<file path="config.mk">
export PLATFORM = ihp-sg13g2
export DESIGN_NAME = uart_tx_fifo
export DESIGN_NICKNAME = d
export VERILOG_FILES = /design/src/rtl/uart_pkg.sv /design/src/rtl/sync_fifo.sv /design/src/rtl/uart_tx_fifo.sv
export SDC_FILE = /design/constraint.sdc
export NUM_CORES = 1
export LEC_CHECK = 0
export BUFFER_PORTS_ARGS = -buffer_cell sg13g2_buf_2
export CAP_MARGIN = 20
export CORE_MARGIN = 22
export CORE_UTILIZATION = 50
export DETAILED_ROUTE_END_ITERATION = 8
export PLACE_DENSITY_LB_ADDON = 0.12
export RECOVER_POWER = 50
export REMOVE_ABC_BUFFERS = 1
export SYNTH_ARGS = -nofsm -noshare
export SYNTH_HDL_FRONTEND = slang
export SYNTH_HIERARCHICAL = 1
export SYNTH_SLANG_ARGS = --single-unit
</file>
<file path="constraint.sdc">
create_clock -name hw_clk -period 1.7 [get_ports hw_clk]
set_clock_uncertainty 0.1 [all_clocks]
set_input_delay 0 -clock hw_clk [delete_from_list [all_inputs] [get_ports hw_clk]]
set_output_delay 0 -clock hw_clk [all_outputs]
set_load 0.02 [all_outputs]
</file>
<file path="src/rtl/uart_pkg.sv">
// Shared types and defaults for the UART transmit path.
package uart_pkg;

    localparam int DEFAULT_CLK_FREQ  = 12_000_000;
    localparam int DEFAULT_BAUD_RATE = 9600;

    typedef enum logic [1:0] {
        IDLE,
        START,
        DATA,
        STOP
    } tx_state_t;

    // Counter width that stays legal when the count range collapses to one value.
    function automatic int width_of(input int n);
        return (n > 1) ? $clog2(n) : 1;
    endfunction

endpackage

</file>
<file path="src/rtl/sync_fifo.sv">
// Single-clock FIFO with power-of-two depth; occupancy count doubles as the full/empty source.
module sync_fifo #(
    parameter int DATA_W = 8,
    parameter int DEPTH  = 16
) (
    input  logic                   clk,
    input  logic                   rst_n,
    input  logic                   push,
    input  logic [DATA_W-1:0]      wdata,
    input  logic                   pop,
    output logic [DATA_W-1:0]      rdata,
    output logic [$clog2(DEPTH):0] count
);

    localparam int PTR_W = $clog2(DEPTH);
    localparam int CNT_W = PTR_W + 1;

    logic [DATA_W-1:0] mem_q [DEPTH];
    logic [PTR_W-1:0]  wr_ptr_q, wr_ptr_d;
    logic [PTR_W-1:0]  rd_ptr_q, rd_ptr_d;
    logic [CNT_W-1:0]  count_q, count_d;
    logic              do_push, do_pop;

    // Pointers wrap for free because DEPTH is a power of two.
    always_comb begin
        do_push  = push && (count_q != CNT_W'(DEPTH));
        do_pop   = pop && (count_q != '0);
        wr_ptr_d = wr_ptr_q;
        rd_ptr_d = rd_ptr_q;
        count_d  = count_q;
        if (do_push) begin
            wr_ptr_d = wr_ptr_q + 1'b1;
        end
        if (do_pop) begin
            rd_ptr_d = rd_ptr_q + 1'b1;
        end
        case ({do_push, do_pop})
            2'b10:   count_d = count_q + 1'b1;
            2'b01:   count_d = count_q - 1'b1;
            default: count_d = count_q;
        endcase
    end

    always_ff @(posedge clk or negedge rst_n) begin
        if (!rst_n) begin
            wr_ptr_q <= '0;
            rd_ptr_q <= '0;
            count_q  <= '0;
        end else begin
            wr_ptr_q <= wr_ptr_d;
            rd_ptr_q <= rd_ptr_d;
            count_q  <= count_d;
        end
    end

    always_ff @(posedge clk) begin
        if (do_push) begin
            mem_q[wr_ptr_q] <= wdata;
        end
    end

    assign rdata = mem_q[rd_ptr_q];
    assign count = count_q;

endmodule

</file>
<file path="src/rtl/uart_tx_fifo.sv">
// Buffered 8N1 UART transmitter: bytes queue in sync_fifo and are serialised back-to-back.
module uart_tx_fifo
    import uart_pkg::*;
#(
    parameter int CLK_FREQ   = DEFAULT_CLK_FREQ,
    parameter int BAUD_RATE  = DEFAULT_BAUD_RATE,
    parameter int FIFO_DEPTH = 16
) (
    input  logic                        hw_clk,
    input  logic                        rst_n,
    input  logic [7:0]                  in_data,
    input  logic                        in_valid,
    output logic                        in_ready,
    output logic                        uarttx,
    output logic                        busy,
    output logic [$clog2(FIFO_DEPTH):0] fifo_count
);

    localparam int CLKS_PER_BIT = CLK_FREQ / BAUD_RATE;
    localparam int BAUD_W       = width_of(CLKS_PER_BIT);
    localparam int CNT_W        = $clog2(FIFO_DEPTH) + 1;
    localparam logic [BAUD_W-1:0] BAUD_LAST = BAUD_W'(CLKS_PER_BIT - 1);

    tx_state_t         state_q, state_d;
    logic [BAUD_W-1:0] baud_q, baud_d;
    logic [2:0]        bit_q, bit_d;
    logic [7:0]        shift_q, shift_d;
    logic              tx_q, tx_d;
    logic              line_busy_q, line_busy_d;
    logic              fifo_push, fifo_pop, fifo_empty, baud_done;
    logic [7:0]        fifo_rdata;

    assign in_ready   = (fifo_count != CNT_W'(FIFO_DEPTH));
    assign fifo_push  = in_valid && in_ready;
    assign fifo_empty = (fifo_count == '0);
    assign baud_done  = (baud_q == BAUD_LAST);

    sync_fifo #(
        .DATA_W (8),
        .DEPTH  (FIFO_DEPTH)
    ) u_fifo (
        .clk   (hw_clk),
        .rst_n (rst_n),
        .push  (fifo_push),
        .wdata (in_data),
        .pop   (fifo_pop),
        .rdata (fifo_rdata),
        .count (fifo_count)
    );

    always_comb begin
        state_d  = state_q;
        baud_d   = baud_q;
        bit_d    = bit_q;
        shift_d  = shift_q;
        fifo_pop = 1'b0;
        case (state_q)
            IDLE: begin
                if (!fifo_empty) begin
                    fifo_pop = 1'b1;
                    shift_d  = fifo_rdata;
                    baud_d   = '0;
                    bit_d    = '0;
                    state_d  = START;
                end
            end
            START: begin
                baud_d = baud_q + 1'b1;
                if (baud_done) begin
                    baud_d  = '0;
                    state_d = DATA;
                end
            end
            DATA: begin
                baud_d = baud_q + 1'b1;
                if (baud_done) begin
                    baud_d  = '0;
                    shift_d = {1'b0, shift_q[7:1]};
                    if (bit_q == 3'd7) begin
                        state_d = STOP;
                    end else begin
                        bit_d = bit_q + 3'd1;
                    end
                end
            end
            STOP: begin
                baud_d = baud_q + 1'b1;
                if (baud_done) begin
                    baud_d = '0;
                    // Chain straight into the next frame so the line never idles between bytes.
                    if (!fifo_empty) begin
                        fifo_pop = 1'b1;
                        shift_d  = fifo_rdata;
                        bit_d    = '0;
                        state_d  = START;
                    end else begin
                        state_d = IDLE;
                    end
                end
            end
            default: state_d = IDLE;
        endcase
    end

    // Line level follows state one cycle later, so every level is held exactly CLKS_PER_BIT.
    always_comb begin
        case (state_q)
            START:   tx_d = 1'b0;
            DATA:    tx_d = shift_q[0];
            default: tx_d = 1'b1;
        endcase
        line_busy_d = (state_q != IDLE);
    end

    always_ff @(posedge hw_clk or negedge rst_n) begin
        if (!rst_n) begin
            state_q     <= IDLE;
            baud_q      <= '0;
            bit_q       <= '0;
            tx_q        <= 1'b1;
            line_busy_q <= 1'b0;
        end else begin
            state_q     <= state_d;
            baud_q      <= baud_d;
            bit_q       <= bit_d;
            tx_q        <= tx_d;
            line_busy_q <= line_busy_d;
        end
    end

    always_ff @(posedge hw_clk) begin
        shift_q <= shift_d;
    end

    assign uarttx = tx_q;
    assign busy   = line_busy_q || (state_q != IDLE) || !fifo_empty;

endmodule

</file>
Word-level counts from Yosys, hierarchy flattened
Memory sizes are Yosys's and may differ from the RTL's.
Cells that the tools add are included.
- register bits after elaboration: 39
- bits in writable memories: 128
- input port bits: 11
- output and inout bits: 8
- word-level logic and storage cells: 72
- memories: 1
- add/sub/neg operators: 6
- equal/unequal tests: 14
- mux-type cells: 26
- reduce and logical (&&, ||, !) cells: 16
- memories (name ; words ; bits a word ; rd ports ; clocked after Yosys merged registers in ; wr ports ; RTL line ; RTL):
    u_fifo.mem_q ; 16 ; 8 ; 1 ; 0 ; 1 ; sync_fifo.sv:18 ; logic [DATA_W-1:0] mem_q [DEPTH];
- operators with widths (kind ; count):
    $mux W8 ; 3
    $pmux W8 S3 ; 1
    $mux W11 ; 2
    $pmux W11 S2 ; 1
    $mux W3 ; 4
    $ne A2 B2 Y1 const B ; 6
    $add A11 B1 Y11 const B ; 1
    $eq A11 B11 Y1 const B ; 1
    $mux W2 ; 5
    $pmux W5 S2 ; 1
    $pmux W3 S3 ; 1
    $add A4 B1 Y4 const B ; 2
    $pmux W2 S4 ; 1
    $eq A2 B2 Y1 const B ; 3
    $add A5 B1 Y5 const B ; 1
    $logic_not A5 Y1 ; 1
    $mux W1 ; 5
    $ne A5 B5 Y1 const B ; 1
    $reduce_and A5 Y1 ; 1
    $reduce_bool A5 Y1 ; 1
    $sub A5 B1 Y5 const B ; 1
    $eq A2 B1 Y1 const B ; 2
    $pmux W1 S2 ; 2
    $reduce_and A4 Y1 ; 1
    10 further kinds ; 14

Logic depth before layout (Yosys ltp)
- depth after elaboration: 7
- gate-level depth with buffers: 11
- mapped depth without buffers: 9

Hierarchy
The synthesis kept the hierarchy.
- by module, submodules not included (module ; instances ; cells an instance ; area an instance (sq um)):
    sync_fifo ; 1 ; 508 ; 12357.6
    uart_tx_fifo ; 1 ; 168 ; 2683.5

Worst setup path before layout
No wires, ideal clock.
- kind: flip-flop to flip-flop
- start point: register baud_q[0]
- end point: register u_fifo.rd_ptr_q[3]
- arrival time: 1429 ps
- slack: 45 ps
- stages on the path, launching flop included: 10
- buffers on the path: 0
- clock period less this slack: 1655 ps
- path through: dfrbpq_1 -> nor2b_2 -> and4_1 -> nand4_1 -> a21oi_1 -> inv_1 -> a21oi_1 -> nand2_1 -> nor2_1 -> xnor2_1
- cells in the longest elaborated chain, start to end: 4
- RTL lines (element ; RTL line ; RTL):
    start: declaration ; uart_tx_fifo.sv:25 ; logic [BAUD_W-1:0] baud_q, baud_d;
    start signal: assignment ; uart_tx_fifo.sv:124 ; baud_q <= baud_d;
    $eq A11 B11 Y1 ; uart_tx_fifo.sv:36 ; assign baud_done = (baud_q == BAUD_LAST);
    $mux W1 ; uart_tx_fifo.sv:88 ; if (baud_done) begin
    $pmux W1 S2 ; uart_tx_fifo.sv:57 ; case (state_q)
    via fifo_pop ; uart_tx_fifo.sv:30 ; logic fifo_push, fifo_pop, fifo_empty, baud_done;
    $logic_and A1 B1 Y1 ; sync_fifo.sv:27 ; do_pop = pop && (count_q != '0);
    end signal: assignment ; sync_fifo.sv:51 ; rd_ptr_q <= rd_ptr_d;
    end: declaration ; sync_fifo.sv:20 ; logic [PTR_W-1:0] rd_ptr_q, rd_ptr_d;
The timed path passes the listed nets, and every way through them passes these cells.
A chain may end at the register's enable or synchronous reset.

Worst setup path after layout
- start point: register u_fifo.count_q[3] (netlist: u_fifo/count[3])
- end point: memory u_fifo.mem_q[7][0]
- cells in the longest elaborated chain, start to end: 5
- RTL lines (element ; RTL line ; RTL):
    start: declaration ; sync_fifo.sv:21 ; logic [CNT_W-1:0] count_q, count_d;
    start signal: assignment ; sync_fifo.sv:52 ; count_q <= count_d;
    $ne A5 B5 Y1 ; uart_tx_fifo.sv:33 ; assign in_ready = (fifo_count != CNT_W'(FIFO_DEPTH));
    $logic_and A1 B1 Y1 ; uart_tx_fifo.sv:34 ; assign fifo_push = in_valid && in_ready;
    via fifo_push ; uart_tx_fifo.sv:30 ;
    $logic_and A1 B1 Y1 ; sync_fifo.sv:26 ; do_push = push && (count_q != CNT_W'(DEPTH));
    $mux W1 ; sync_fifo.sv:57 ; if (do_push) begin
    $mux W1 (implied by the code) ; sync_fifo.sv:58 ; mem_q[wr_ptr_q] <= wdata;
    end: declaration ; sync_fifo.sv:18 ;
The timed path passes the listed nets, and every way through them passes these cells.

==> reports/qor.yml <==
status:
  status: "finished, violations left"
  violations: "fanout limit"
yosys:
  ys_types: 38
  synth_comb_area_leader: "multiplexers"
  syn_avg_cell_area_sq_um: 22.3
  ys_warn_count: 4
  yosys.area_share.simple_pct: 9.18
  ys_ff_latch: 167
  synth_xor_area_share_pct: 1.16
  yosys.area.top_type: "dfrbpq_1"
  synth_top_area_share_pct: 54.4
  yosys-top-cells-area: "dfrbpq_1, mux2_1, mux4_1"
  synth_compound_area_share_pct: 6.31
  seq_area_frac_synth_pct: 54.4
  synth_area_sq_mm: 0.0150
  synth.area.mux_share_pct: 23.1
  synthCells: 676
drt:
  vias_per_cell: 6.02
  route.detailed.drc: 0
  routed_wl_mm: 25.4
  drt_pre_antenna_iters: 4
  dr.first_iter.drc_count: 212
  wl_per_cell_um: 27.4
  vias: 5572
  ant_nets: 0
flow_run:
  cap_violations: 0
sta:
  hold_viol: 0
  slew_headroom_pct: 88.5
  drv_fanout: 1
  setup_viol: 0
  finalCriticalPeriod_ns: 1.61
  tns_ns: 0
  finalCritPeriodShare_pct: 94.8
  finalMaxSlewViolations: 0
  max_freq_mhz: 620
  worstMarginPinSlew_ns: 0.289
setup_path:
  reg2reg_from: "u_fifo/count[3]$_DFFE_PN0P_"
  worstPathMaxFanout: 6
  ff2ff_setup_slack_ns: 0.09
  crit_type: "reg2reg"
  worstPathRequired_ns: 1.84
  critPathLaunchType: "flop"
  reg2reg_depth: 10
  rr_endpoint: "u_fifo/mem_q[7][0]$_DFFE_PP_"
  end_kind: "flop"
  critPathArrivalTime_ns: 1.76
die:
  initial_core_util_pct: 51.0
  core_area_sq_mm: 0.0295
  fp.dieH_um: 217
  die-area_sq_mm: 0.0473
  num_io_pins: 19
  n_tap_cell: 0
  rows: 45
  chipWidth_um: 217
global_route:
  grt_usage_pct: 7.19
  antenna_found_initial: 0
  grt_pass1_wl_mm: 39.6
  first_global_vias: 5909
  grt_max_degree: 17
  grt_overflow: 0
layout:
  multi_input_area_sq_mm: 0.00600
  drive_gt1_share_pct: 12.0
  mostFrequentLayoutCells: "dfrbpq_1, mux2_1, tiehi"
  final_common_cell: "dfrbpq_1"
  nNetsFinal: 932
  register_area_sq_mm: 0.00818
  final_cells: 926
  fillers: 1444
  diodes: 0
  area_growth_pct: 19.6
worst_hold_path:
  min_delay_path_depth: 3
  whs_endpoint: "u_fifo/mem_q[8][7]$_DFFE_PP_"
  worstHoldStart: "in_data[7]"
  hold_path_class: "in2reg"
cts:
  clk_pin_slew_ns: 0.03
  cts-root-buf: "buf_8"
  numCtsBuffers: 49
  clk_latency_ns: 0.37
  h-tree-depth: 5
  clk_path_buf_depth: 3
  cts_tree: "done"
  cts.sinks: 167
power:
  power_mw: 15.7
  p_leak_nw: 846
  ir_worst_vdd_v: 0.00921
  p_per_area_mw_per_mm2: 873
placed_design:
  place.gp.congestion: 0.500
  place_hpwl_mm: 18.7
  port_buffers: 18
  dp.cells: 853
## logic make-up after synthesis
kind of cell | Yosys count
other cells | 2
simple gates | 152
xor+xnor | 12
compound gates | 96
mux | 168
flops | 167
buf+inv | 79
## where the power goes
part	internal [mW]	switching [mW]
Combinational	2.00	1.39
Clock	2.80	1.28
Sequential	7.60	0.630
## what timing repair did
action / 4_1_cts / 5_1_grt
endpoints found under the hold margin: 122 / 0
hold buffers: 10 / 0
endpoints found under the setup margin: 24 / 85
pin swaps: 0 / 1
resized for setup: 3 / 19
setup buffers: 0 / 7
## how the worst max path moves through the flow
stage               slack, ns                       endpoint                      startpoint
finish                   0.09   u_fifo/mem_q[7][0]$_DFFE_PP_     u_fifo/count[3]$_DFFE_PN0P_
CTS                      0.01                           busy     u_fifo/count[3]$_DFFE_PN0P_
global placement         0.06  u_fifo/mem_q[13][3]$_DFFE_PP_     u_fifo/count[3]$_DFFE_PN0P_
detailed placement      -0.02   u_fifo/mem_q[7][0]$_DFFE_PP_     u_fifo/count[0]$_DFFE_PN0P_
global route            -0.01   u_fifo/mem_q[7][0]$_DFFE_PP_     u_fifo/count[3]$_DFFE_PN0P_
floorplan               -0.46           shift_q[5]$_DFFE_PP_  u_fifo/rd_ptr_q[0]$_DFFE_PN0P_
## final cells by class
type,count,area share (%)
sequential,167,45.5
multi-input combinational,428,33.3
clock buffer,49,8.36
timing repair buffer,120,6.54
tie,136,5.49
inverter,19,0.585
clock inverter,7,0.212
## Yosys cell counts (all sizes together)
| cell | number |
|---|---|
| a22oi | 8 |
| buf | 60 |
| xor2 | 2 |
| nor3 | 16 |
| and2 | 5 |
| nor2b | 7 |
| nor2 | 22 |
| xnor2 | 10 |
| nand4 | 4 |
| nand3b | 2 |
| nor4 | 8 |
| a21oi | 20 |
| and3 | 2 |
| o21ai | 54 |
| inv | 19 |
| or4 | 1 |
| mux4 | 21 |
| and4 | 1 |
| or2 | 4 |
| a21o | 7 |
| nand3 | 16 |
| nand2b | 19 |
| tiehi | 2 |
| nand2 | 44 |
| or3 | 1 |
| a221oi | 7 |
| dfrbpq | 167 |
| mux2 | 147 |
## metal layers
| metal | vias to the layer above | track usage (%) | wire [um] | share of wire [%] |
|---|---|---|---|---|
| Metal4 | 0 | 0.187 | 702 | 2.8 |
| Metal3 | 84 | 11.6 | 11200 | 44 |
| Metal2 | 2574 | 17.7 | 13500 | 53 |
| Metal1 | 2914 | - | - | - |
| Metal5 | - | 0 | 0 | 0 |
## registers in the layout (all words and copies together) (netlist names)
register / count
shift_q: 8
u_fifo/mem_q: 128
bit_q: 3
uarttx: 1
state_q: 2
u_fifo/wr_ptr_q: 4
u_fifo/rd_ptr_q: 4
line_busy_q: 1
baud_q: 11
u_fifo/count: 5
## worst max-delay path, cell delays in order, from the launching register on
cell and delay, ns:
dfrbpq_1 0.21, nor4_2 0.06, nand2_1 0.05, and2_2 0.15, inv_2 0.06, a21oi_2 0.10, nand3_1 0.19, buf_2 0.15
nor2b_1 0.10, buf_2 0.15, mux2_1 0.18
## stage by stage
| step | setup slack [ns] | area [sq um] | hold slack [ns] | util (%) |
|---|---|---|---|---|
| 2_1_floorplan | -0.456 | 15200 | -0.00299 | - |
| 3_3_place_gp | 0.0635 | 16200 | 0.103 | 54.9 |
| 3_5_place_dp | -0.0221 | 16200 | 0.106 | 54.9 |
| 4_1_cts | 0.0111 | 17900 | 0.0885 | 60.7 |
| 5_1_grt | -0.0132 | 18000 | 0.0931 | 61.0 |
| 6_report | 0.0883 | 18000 | 0.106 | 61.0 |
No activity file was read; power rests on OpenSTA's default activity.
